$ cat config.mk
export PLATFORM = asap7
export DESIGN_NAME = boron_decrypt_core
export DESIGN_NICKNAME = d
export VERILOG_FILES = /design/src/rtl/boron_pkg.sv /design/src/rtl/boron_inv_round.sv /design/src/rtl/boron_decrypt_core.sv
export SDC_FILE = /design/constraint.sdc
export NUM_CORES = 1
export LEC_CHECK = 0
export BUFFER_PORTS_ARGS = -buffer_cell BUFx3_ASAP7_75t_R
export CORE_AREA = 1 1 18.9 32.4
export CORNER = BC
export DETAILED_ROUTE_END_ITERATION = 12
export DIE_AREA = 0 0 19.9 33.4
export MAX_ROUTING_LAYER = M5
export PLACE_DENSITY_LB_ADDON = 0.1
export SLEW_MARGIN = 5
export SYNTH_ARGS = -nofsm -noshare
export SYNTH_HDL_FRONTEND = slang
export SYNTH_SLANG_ARGS = --single-unit
$ cat constraint.sdc
# times in ps, capacitances in fF
create_clock -name clk_i -period 210 [get_ports clk_i]
set_input_delay 21 -clock clk_i [delete_from_list [all_inputs] [get_ports clk_i]]
set_output_delay 21 -clock clk_i [all_outputs]
set_load 1 [all_outputs]
$ cat src/rtl/boron_pkg.sv
// Shared BORON definitions: round count, rotation amount, S-box tables and the nibble
// shuffle used by both the encrypt and decrypt datapaths.
package boron_pkg;

  localparam int NUM_ROUNDS_DEF = 25;
  localparam int ROT_AMT        = 7;

  // Nibble i of each table sits at bits [4i+3:4i].
  localparam logic [63:0] SBOX     = 64'h2174_8FE3_DA09_B65C;
  localparam logic [63:0] INV_SBOX = 64'hA970_364B_D21C_8FE5;

  typedef logic [15:0] word_t;
  typedef logic [63:0] block_t;

  typedef enum logic [1:0] {IDLE, ROUND, DONE} fsm_e;

  function automatic logic [3:0] sbox4(input logic [3:0] x);
    return SBOX[{x, 2'b00} +: 4];
  endfunction

  function automatic logic [3:0] inv_sbox4(input logic [3:0] x);
    return INV_SBOX[{x, 2'b00} +: 4];
  endfunction

  // The forward shuffle moves source nibble i to nibble (5*i + 3) mod 16.
  function automatic logic [3:0] shuffle_dst(input int i);
    return 4'(5 * i + 3);
  endfunction

  function automatic block_t shuffle(input block_t x);
    block_t r;
    r = '0;
    for (int i = 0; i < 16; i++) begin
      r[{shuffle_dst(i), 2'b00} +: 4] = x[{4'(i), 2'b00} +: 4];
    end
    return r;
  endfunction

  function automatic block_t inv_shuffle(input block_t x);
    block_t r;
    r = '0;
    for (int i = 0; i < 16; i++) begin
      r[{4'(i), 2'b00} +: 4] = x[{shuffle_dst(i), 2'b00} +: 4];
    end
    return r;
  endfunction

endpackage

$ cat src/rtl/boron_inv_round.sv
// One BORON inverse round, purely combinational: inverse XOR mix, rotate right,
// inverse shuffle, inverse S-box on every nibble, then round-key addition.
module boron_inv_round
  import boron_pkg::*;
(
  input  block_t state_i,
  input  block_t rk_i,
  output block_t state_o,
  output block_t mix_o
);

  word_t w0, w1, w2, w3;
  block_t rot, shuf, sub;

  assign {w3, w2, w1, w0} = state_i;

  assign mix_o = {w2 ^ w3, w0 ^ w1 ^ w2, w1 ^ w2 ^ w3, w0 ^ w1};
  assign rot   = (mix_o >> ROT_AMT) | (mix_o << (64 - ROT_AMT));
  assign shuf  = inv_shuffle(rot);

  for (genvar gi = 0; gi < 16; gi++) begin : g_sbox
    assign sub[4*gi +: 4] = inv_sbox4(shuf[4*gi +: 4]);
  end

  assign state_o = sub ^ rk_i;

endmodule

$ cat src/rtl/boron_decrypt_core.sv
// Iterative BORON decryptor, one inverse round per clock with external round keys.
// Define BORON_DEC_ZEROIZE_EN to hide intermediate state and clear it after output.
module boron_decrypt_core
  import boron_pkg::*;
#(
  parameter int NUM_ROUNDS = NUM_ROUNDS_DEF,
  parameter int RK_IDX_W   = 5
) (
  input  logic                clk_i,
  input  logic                rst_ni,
  input  logic                in_valid_i,
  output logic                in_ready_o,
  input  logic [63:0]         data_i,
  output logic [RK_IDX_W-1:0] rk_idx_o,
  input  logic [63:0]         rk_i,
  output logic                out_valid_o,
  input  logic                out_ready_i,
  output logic [63:0]         data_o,
  output logic                busy_o
);

  if (NUM_ROUNDS >= (1 << RK_IDX_W)) begin : g_bad_cfg
    $error("NUM_ROUNDS does not fit in RK_IDX_W bits");
  end

  localparam logic [RK_IDX_W-1:0] WHITEN_IDX = RK_IDX_W'(NUM_ROUNDS);
  localparam logic [RK_IDX_W-1:0] FIRST_RND  = RK_IDX_W'(NUM_ROUNDS - 1);

  fsm_e                fsm_q, fsm_d;
  block_t              state_q, state_d;
  logic [RK_IDX_W-1:0] rnd_q, rnd_d;
  logic [RK_IDX_W-1:0] rk_idx_q, rk_idx_d;
  logic                in_ready_q, in_ready_d;
  logic                out_valid_q, out_valid_d;
  logic                busy_q, busy_d;
  block_t              round_out;
  block_t              round_mix;

  boron_inv_round u_inv_round (
    .state_i (state_q),
    .rk_i    (rk_i),
    .state_o (round_out),
    .mix_o   (round_mix)
  );

  always_comb begin
    fsm_d       = fsm_q;
    state_d     = state_q;
    rnd_d       = rnd_q;
    rk_idx_d    = rk_idx_q;
    in_ready_d  = in_ready_q;
    out_valid_d = out_valid_q;
    busy_d      = busy_q;
    case (fsm_q)
      IDLE: begin
        if (in_valid_i) begin
          state_d    = data_i ^ rk_i;
          rnd_d      = FIRST_RND;
          rk_idx_d   = FIRST_RND;
          fsm_d      = ROUND;
          in_ready_d = 1'b0;
          busy_d     = 1'b1;
        end
      end
      ROUND: begin
        state_d = round_out;
        if (rnd_q == '0) begin
          fsm_d       = DONE;
          rk_idx_d    = WHITEN_IDX;
          busy_d      = 1'b0;
          out_valid_d = 1'b1;
        end else begin
          rnd_d    = rnd_q - 1'b1;
          rk_idx_d = rnd_q - 1'b1;
        end
      end
      DONE: begin
        if (out_ready_i) begin
          fsm_d       = IDLE;
          out_valid_d = 1'b0;
          in_ready_d  = 1'b1;
`ifdef BORON_DEC_ZEROIZE_EN
          state_d     = '0;
`endif
        end
      end
      default: begin
        fsm_d       = IDLE;
        rk_idx_d    = WHITEN_IDX;
        in_ready_d  = 1'b1;
        out_valid_d = 1'b0;
        busy_d      = 1'b0;
      end
    endcase
  end

  always_ff @(posedge clk_i or negedge rst_ni) begin
    if (!rst_ni) begin
      fsm_q       <= IDLE;
      state_q     <= '0;
      rnd_q       <= '0;
      rk_idx_q    <= WHITEN_IDX;
      in_ready_q  <= 1'b1;
      out_valid_q <= 1'b0;
      busy_q      <= 1'b0;
    end else begin
      fsm_q       <= fsm_d;
      state_q     <= state_d;
      rnd_q       <= rnd_d;
      rk_idx_q    <= rk_idx_d;
      in_ready_q  <= in_ready_d;
      out_valid_q <= out_valid_d;
      busy_q      <= busy_d;
    end
  end

  assign in_ready_o  = in_ready_q;
  assign out_valid_o = out_valid_q;
  assign busy_o      = busy_q;
  assign rk_idx_o    = rk_idx_q;

`ifdef BORON_DEC_ZEROIZE_EN
  assign data_o = out_valid_q ? state_q : '0;
`else
  assign data_o = state_q;
`endif

  // The mix stage is only observed on the standalone round instance.
  logic unused_mix;
  assign unused_mix = ^round_mix;

endmodule

==> metrics.txt, run 1 <==
Slew Limit Fails=0; Reg area=29.9 um2; Hold Path Class=input port to flip-flop; Crit Path Class=flip-flop to flip-flop; mapped cell area=137 um2; Avg WL per Cell=2.68 um; Clock Path Buffers=2; Final Skew=3.45 ps; share of the synthesized area in the top cell type=0.218; Residual DRC=0; M3 Use GR=0.196; H-Tree Depth=3; IO Port Bufs=203; Fillers=2931; GR M2 Demand/Resource=0.185; fmax=4620 MHz; Via Count=12068; fin cells=1808; slew margin rel.=0.631; width of the die=19.9 um; vias in the first global route=11268; DRC marker count from the first detailed-route iteration=197; first-pass GRT wire length=6.85 mm; failing checks=negative setup slack; clock sinks=79; Top Ports=204; FF+latch count, synth=79; Die Height=33.4 um; routability cong.=0.616; fin util=0.340; global-route usage over all layers=0.114; unrepaired setup endpoints after global routing=true; M4 Usage GRT=0.0180; share of flip-flops with an asynchronous set or reset=1.00; multi-input logic area=99.7 um2; clock root cell=BUFx8; Slew @ Worst Pin=118 ps; Avg Inst Size Synth=0.129 um2; total number of yosys warnings=1; WP data required=242 ps; Clk pin slew, worst setup/hold paths=16 ps; post-synthesis cell type count=37; crit path DAT=248 ps; Area contributors post-synth=DFFASRHQNx1 (22%), XNOR2x2 (15%), XOR2x2 (5.3%); Antenna Nets Post-Route=0; CP Launch Type=flip-flop; placed cells=1705; status=complete, but fails checks; CP endpoint kind=flip-flop; Congestion Overflow GR=0; Routed WL=4.85 mm; full die area=665 um2; share of cells above drive strength 1=0.559; Final Hold Vio Count=0; largest net degree at the start of global routing=34; worst skew pair latency=46 ps; final worst slack=-6.59 ps; cell taking the most area after synthesis=DFFASRHQNx1; number of core rows=116; TritonCTS clock tree=built; post-synthesis cell count=1068; Post-synth top flop=DFFASRHQNx1; detailed placement HPWL=3.85 mm; GRT busiest layer=M3; Final #Nets=1703; worst-path maximum fanout=4; Layout area overhead=38.7%; Tmin final=217 ps; n_diodes=0; dpl ws=-10.0 ps; CTS buffer count=9; final setup vio count=30; Core ar.=560 um2; DRT Pass-1 Iters=6; post-DR vias/cell=6.67; Starting Density=0.245; Seq/Total Area, Yosys=0.218; period utilization=1.03; max-cap check violation count=0
[cell usage after synthesis (40+ instances only)]
library cell and instances:
XOR2x2 45, AND2x2 61, AO21x1 74, OR4x1 40
OA211x2 43, XNOR2x2 131, AND3x1 54, BUFx2 44
NAND2x1 62, DFFASRHQNx1 79, OA21x2 70, INVx1 105
[metal layers]
metal / vias to the layer above / routed length (um) / part of all wire
M5: 0 / 114 / 0.024
M3: 564 / 2600 / 0.54
M7: - / 0 / 0
M4: 91 / 293 / 0.060
M2: 6792 / 1830 / 0.38
M1: 4621 / - / -
M6: 0 / 0 / 0
[worst max-delay path, cell delays in order (launching register included)]
cell         delay (ps)
DFFASRHQNx1          51
XNOR2x2              31
BUFx3                16
XNOR2x2              28
OR3x1                23
AO221x1              28
AND4x1               15
AOI211x1             10
[flip-flops by register name, indices dropped and copies added (netlist names)]
register	flops
busy_o	1
rk_idx_o	5
data_o	64
in_ready_o	1
rnd_q	5
fsm_q	2
out_valid_o	1
[per-stage QoR]
stage / hold WS [ps] / area [um2] / setup TNS [ps]
3_5_place_dp: 31.8 / 178 / -121
5_1_grt: 0.0913 / 191 / -293
4_1_cts: 0.272 / 186 / -117
2_1_floorplan: -4.79 / 141 / -42.4
6_report: 4.73 / 191 / -65.4
3_3_place_gp: 31.6 / 178 / -90.0
[final timing paths]
| kind | from | endpoint | slack [ps] | cells after the start |
|---|---|---|---|---|
| setup / recovery | data_o[37]$_DFFE_PN0P_ | data_o[3]$_DFFE_PN0P_ | -7 | 7 |
| hold / removal | rk_i[39] | data_o[39]$_DFFE_PN0P_ | 5 | 3 |
| setup reg to reg | data_o[37]$_DFFE_PN0P_ | data_o[3]$_DFFE_PN0P_ | -7 | 7 |
| hold reg to reg | rk_idx_o[0]$_DFFE_PN1P_ | rk_idx_o[0]$_DFFE_PN1P_ | 42 | 1 |
| max in group asynchronous | rst_ni | data_o[10]$_DFFE_PN0P_ | 137 | 4 |
| min in group asynchronous | rst_ni | data_o[61]$_DFFE_PN0P_ | 8 | 3 |
[logic make-up (layout without fill, tap and decap cells)]
kind of cell             Yosys count  after routing  share of synthesized area
AO/OA/AOI/OAI                    313            313                      0.270
flip-flops                        79             79                      0.218
buffers and inverters            159            587                     0.0644
XOR/XNOR                         200            202                      0.236
AND/OR/NAND/NOR                  313            313                      0.209
other                              1             79                   0.000318
adder cells (fa/ha/maj)            3              3                    0.00287
[final cells by class]
type | instances | share of cell area
clock buffers | 12 | 0.0119
tie cells | 79 | 0.0181
inverters | 105 | 0.0245
flip-flops and latches | 79 | 0.157
clock inverters | 4 | 0.00314
multi-input cells | 831 | 0.523
repair buffers | 466 | 0.226
well taps | 232 | 0.0355
[timing repair]
item | CTS | global route
setup endpoints to repair | 55 | 62
hold buffers | 25 | 0
pin swaps | 116 | 101
setup buffers | 27 | 31
resized for setup | 15 | 23
hold endpoints to repair | 41 | 0
cloned | 2 | 2
[cells in the final DEF, fill, tap and decap left out, types with 37 or more instances in the layout]
cell	count
AND2x2	57
AO21x1	73
TIEHIx1	79
INVx1	102
OA21x2	70
OR4x1	40
NAND2x1	59
XOR2x2	45
DFFASRHQNx1	79
OR3x1	38
OA211x2	43
OAI21x1	37
XNOR2x2	131
BUFx3	397
AND3x1	52
Power of run 1 is not shown: default switching activity piles up to over one toggle a cycle in this logic, so the estimate is an artifact.
==> run 2, diff against run 1 <==
CORE_AREA = 1 1 13.4 22.9   (was 1 1 18.9 32.4)
DIE_AREA = 0 0 14.4 23.9   (was 0 0 19.9 33.4)
REMOVE_ABC_BUFFERS = 1   (was default)
==> run 2 against run 1 <==
Against the previous run: the run still ends with negative setup slack unresolved; register-to-register slack improved by 3 ps; cell count is 5.9% lower; sequential cell count unchanged; routed wire length is 22% lower; clock skew down 0.26 ps; fmax rose by 1.4%; worst setup slack improved by 3.0 ps; global-route usage up 6.1 points; die area down 48%; highest routed layer unchanged.
==> metrics.txt, run 2 (same netlist as run 1, synthesis figures left out) <==
status=complete, but fails checks; failing checks=negative setup slack; Starting Density=0.514 (+0.269); dpl ws=-4.75 ps (+5.28 ps); detailed placement HPWL=3.08 mm (-20%); number of core rows=80 (-31%); Top Ports=204 (unchanged); Die Height=23.9 um (-28%); clock root cell=BUFx8; unrepaired setup endpoints after global routing=true; Crit Path Class=flip-flop to flip-flop; clock sinks=79 (unchanged); CP Launch Type=flip-flop; full die area=344 um2 (-48%); flop2flop setup slack=-4 ps (+3 ps); worst r2r src=data_o[40]$_DFFE_PN0P_; WHS Path Cells=4 (+1); max-cap check violation count=0 (unchanged); DRT Pass-1 Iters=4 (-2); Core ar.=267 um2 (-52%); M2 wire length=1.20 mm (-34%); worst skew pair latency=44 ps (-2 ps); Tmin final=214 ps (-2.98 ps); final setup vio count=12 (-60%); WP data required=242 ps (about the same); width of the die=14.4 um (-28%); largest net degree at the start of global routing=33 (-2.9%); Avg WL per Cell=2.23 um (-17%); Slew Limit Fails=0 (unchanged); DR WL M4=306 um (+4.4%); vias in the first global route=11199 (-0.61%); H-Tree Depth=3 (unchanged); CTS buffer count=9 (unchanged); Hold Path Class=input port to flip-flop; share of cells above drive strength 1=0.547 (-0.0123); Slew @ Worst Pin=94.9 ps (-23.1 ps); Fillers=1568 (-47%); commonest non-fill, non-tap cell in the layout=BUFx3; slew margin rel.=0.703 (+0.0723); Layout area overhead=34.0%; first-pass GRT wire length=5.77 mm (-16%); most frequent cells in the layout=BUFx3 (384), XNOR2x2 (131), INVx1 (102); Antenna Nets Post-Route=0 (unchanged); TritonCTS clock tree=built; Worst R2R Path Depth=6 (-1); worst-path maximum fanout=5 (+1); Clk pin slew, worst setup/hold paths=15 ps (about the same); Congestion Overflow GR=0 (unchanged); Post-Route Setup TNS=-21.4 ps (+44.0 ps); period utilization=1.02 (-0.0142); Hold Crit Start=out_ready_i; Hold Slack=3.49 ps (-1.24 ps); fmax=4680 MHz (+1.4%); IO Port Bufs=203 (unchanged); FF-to-FF End=data_o[55]$_DFFE_PN0P_; Via Count=11736 (-2.8%); routability cong.=0.667 (+8.3%); Routed WL=3.79 mm (-22%); crit path DAT=245 ps (-3 ps); CP endpoint kind=flip-flop; Hold Path End=fsm_q[1]$_DFFE_PN0P_; post-DR vias/cell=6.90 (+3.3%); Residual DRC=0 (unchanged); Final #Nets=1669 (-2.0%); n_diodes=0 (unchanged); global-route usage over all layers=0.175 (+0.0612); final worst slack=-3.62 ps (+2.98 ps); wire length on M3=2.13 mm (-18%); Final Skew=3.19 ps (-0.260 ps); Clock Path Buffers=2 (unchanged); Final Hold Vio Count=0 (unchanged); number of flip-flops in the largest register=64 (unchanged); DRC marker count from the first detailed-route iteration=223 (+13%)
run 2: cell count changes in the layout (fill, tap and decap cells not counted), sizes merged:
cell,previous run,this run
XOR2,46,45
BUF,478,443
INV,108,110
run 2: final cells by class:
type	count	area, um2	share of cell area
inverter	105	4.64	0.0252
timing repair buffer	433	39.6	0.215
sequential	79	29.9	0.163
clock buffer	10	1.81	0.00983
multi-input combinational	830	99.0	0.538
tap	160	4.67	0.0254
tie	79	3.46	0.0188
clock inverter	6	0.816	0.00444
run 2: critical path: stages, from the launching register on:
cell and delay, ps:
DFFASRHQNx1 52, XNOR2x2 35, XNOR2x2 26, XNOR2x2 21
AO221x1 23, AND3x1 22, OA31x2 19
run 2: how the worst max path moves through the flow:
stage                           startpoint                endpoint  slack [ps]
finish              data_o[40]$_DFFE_PN0P_  data_o[55]$_DFFE_PN0P_          -4
global route        data_o[33]$_DFFE_PN0P_  data_o[12]$_DFFE_PN0P_          -7
CTS                 data_o[23]$_DFFE_PN0P_  data_o[39]$_DFFE_PN0P_          -3
detailed placement  data_o[25]$_DFFE_PN0P_  data_o[39]$_DFFE_PN0P_          -5
global placement    data_o[61]$_DFFE_PN0P_  data_o[41]$_DFFE_PN0P_          -4
floorplan             fsm_q[0]$_DFFE_PN0P_  data_o[55]$_DFFE_PN0P_        -293
run 2: per-layer routing:
layer	global-route usage	vias to the layer above	share of wire
M7	-	-	0
M1	-	4549	-
M5	0.0414	0	0.041
M3	0.320	644	0.56
M6	-	0	0
M4	0.0281	112	0.081
M2	0.254	6431	0.32
run 2: what timing repair did:
| action | CTS | global route |
|---|---|---|
| hold endpoints to repair | 32 | 1 |
| cloned | 1 | 0 |
| pin swaps | 51 | 93 |
| setup endpoints to repair | 27 | 51 |
| hold buffers | 14 | 1 |
| setup buffers | 23 | 25 |
| gates resized for setup | 3 | 14 |
run 2: through the flow:
step	util	cell area, um2	cells
after floorplan	-	137	1092
after detailed placement	0.656	175	1622
after CTS	0.678	181	1676
after global routing	0.689	184	1702
final	0.689	184	1702
after global placement	0.656	175	1622
Power of run 2 is left out for the same reason.
==> run 3, diff against run 2 <==
CORE_AREA = 1 1 11.9 20.1   (was 1 1 13.4 22.9)
DIE_AREA = 0 0 12.9 21.1   (was 0 0 14.4 23.9)
SETUP_SLACK_MARGIN = 2.0   (was default)
SYNTH_HIERARCHICAL = 1   (was default)
SYNTH_MINIMUM_KEEP_SIZE = 0   (was default)
clock period = 250 ps   (was 210 ps; I/O delays follow)
==> run 3 against run 2 <==
Against the previous run: the run still ends with negative setup slack unresolved; fmax is 17% lower; die area is 21% lower; final area is 8.0% lower; global-route usage is 0.10 points lower; via count is 14% lower; synthesized cell count is 17% lower; routed wire length is 20% lower; cell count is 10% lower; non-clock buffer count is 4 higher.
==> metrics.txt, run 3 <==
Top Ports=204 (unchanged); CP endpoint kind=flip-flop; largest net degree at the start of global routing=48 (+45%); number of core rows=70 (-13%); most frequent cells in the layout=BUFx3 (416), XNOR2x2 (137), AO22x1 (122); worst r2r src=data_o[52]$_DFFE_PN0P_; Avg WL per Cell=2.00 um (-10%); wire length on M3=1.74 mm (-18%); Clk pin slew, worst setup/hold paths=23 ps (+8 ps); worst-path maximum fanout=4 (-1); M2 wire length=923 um (-23%); CP Launch Type=flip-flop; Die Height=21.1 um (-12%); Bufs and invs on worst path=2 (+2); CTS buffer count=9 (unchanged); Avg Inst Size Synth=0.138 um2 (+7.4%); global-route usage over all layers=0.174 (-0.00102); DRC marker count from the first detailed-route iteration=134 (-40%); Hold Path Class=input port to flip-flop; share of cells above drive strength 1=0.605 (+0.0584); fin cells=1525 (-10%); Residual DRC=0 (unchanged); H-Tree Depth=3 (unchanged); placed cells=1425 (-12%); Worst R2R Path Depth=10 (+4); WHS Path Cells=3 (-1); failing checks=negative setup slack; detailed placement HPWL=2.41 mm (-22%); Slew Limit Fails=0 (unchanged); routability cong.=0.628 (-5.9%); unrepaired setup endpoints after global routing=true; Final Hold Vio Count=0 (unchanged); mapped cell area=122 um2 (-11%); Hold Slack=4.57 ps (+1.08 ps); Final Skew=4.33 ps (+1.14 ps); post-synthesis cell count=885 (-17%); Layout area overhead=38.5%; Crit Path Class=flip-flop to flip-flop; Final #Nets=1512 (-9.4%); DRT Pass-1 Iters=6 (+2); clock root cell=BUFx4; Slowest cell on crit path=DFFASRHQNx1; flop2flop setup slack=-7 ps (-4 ps); Core ar.=205 um2 (-23%); Antenna Nets Post-Route=0 (unchanged); Hold Crit Start=in_valid_i; number of flip-flops in the largest register=64 (unchanged); period utilization=1.03 (+0.0122); slew margin rel.=0.550 (-0.153); final setup vio count=11 (-1); full die area=272 um2 (-21%); WP data required=288 ps (+46 ps); Via Count=10109 (-14%); CP most frequent cell=XNOR2x2; commonest non-fill, non-tap cell in the layout=BUFx3; max-cap check violation count=0 (unchanged); worst skew pair latency=51 ps (+7 ps); critical-path cell list=INVx1, XNOR2x2, INVx3, XNOR2x2, XNOR2x2, OR3x1, OA211x2, XOR2x2, AO22x1, AO22x1; crit path DAT=295 ps (+50 ps); FF-to-FF End=data_o[3]$_DFFE_PN0P_; Congestion Overflow GR=0 (unchanged); Slew @ Worst Pin=144 ps (+49.0 ps); n_diodes=0 (unchanged); vias in the first global route=9732 (-13%); Starting Density=0.596 (+0.0818); first-pass GRT wire length=4.70 mm (-19%); clock sinks=79 (unchanged); Top delay family on crit path=XOR/XNOR gates; Clock Path Buffers=2 (unchanged); post-DR vias/cell=6.63 (-3.9%); DR WL M4=251 um (-18%); status=complete, but fails checks; Tmin final=257 ps (+43.7 ps); total number of yosys warnings=33 (+32); Hold Path End=busy_o$_DFFE_PN0P_; final worst slack=-7.36 ps (-3.74 ps); Routed WL=3.04 mm (-20%); width of the die=12.9 um (-10%); fmax=3890 MHz (-17%); TritonCTS clock tree=built; Crit path largest cell delay=41 ps (-11 ps); IO Port Bufs=203 (unchanged)
run 3: area by class of cell:
cell class | count | area [um2]
multi-input cells | 634 | 83.0
repair buffers | 437 | 39.1
fillers | 987 | 35.8
flip-flops and latches | 79 | 29.9
inverters | 140 | 7.58
well taps | 140 | 4.08
tie cells | 79 | 3.46
clock inverters | 7 | 1.36
clock buffers | 9 | 0.919
run 3: stage by stage:
stage,setup slack [ps],cell area [um2],setup TNS [ps],utilization
2_1_floorplan,-69.5,123,-4064,-
3_3_place_gp,-3.01,158,-3.01,0.772
3_5_place_dp,-6.32,158,-13.6,0.772
4_1_cts,-8.33,165,-35.2,0.802
5_1_grt,-11.1,169,-157,0.826
6_report,-7.36,169,-41.1,0.826
run 3: how the worst max path moves through the flow:
stage | from | end | slack (ps) | cells after the start
2_1_floorplan | fsm_q[1]$_DFFE_PN0P_ | data_o[19]$_DFFE_PN0P_ | -70 | 2
3_5_place_dp | data_o[8]$_DFFE_PN0P_ | data_o[7]$_DFFE_PN0P_ | -6 | 10
5_1_grt | data_o[60]$_DFFE_PN0P_ | data_o[43]$_DFFE_PN0P_ | -11 | 10
6_report | data_o[52]$_DFFE_PN0P_ | data_o[3]$_DFFE_PN0P_ | -7 | 10
4_1_cts | data_o[24]$_DFFE_PN0P_ | data_o[7]$_DFFE_PN0P_ | -8 | 10
3_3_place_gp | data_o[8]$_DFFE_PN0P_ | data_o[7]$_DFFE_PN0P_ | -3 | 10
run 3: worst min-delay path, cell delays in order:
cell and delay, ps:
BUFx2 11, BUFx3 15, AO32x1 19
run 3: repair_timing:
action | in CTS | in global routing
hold buffers | 5 | 0
gates resized for setup | 19 | 27
endpoints found under the hold margin | 39 | 0
setup endpoints to repair | 26 | 36
setup buffers | 33 | 46
pin swaps | 48 | 71
run 3: routing by layer:
layer | GRT usage | vias up | share of wire
M5 | 0.0413 | 0 | 0.042
M3 | 0.315 | 577 | 0.57
M6 | - | 0 | 0
M4 | 0.0315 | 121 | 0.082
M1 | - | 3900 | -
M2 | 0.252 | 5511 | 0.30
M7 | - | - | 0
Power of run 3 is left out for the same reason.
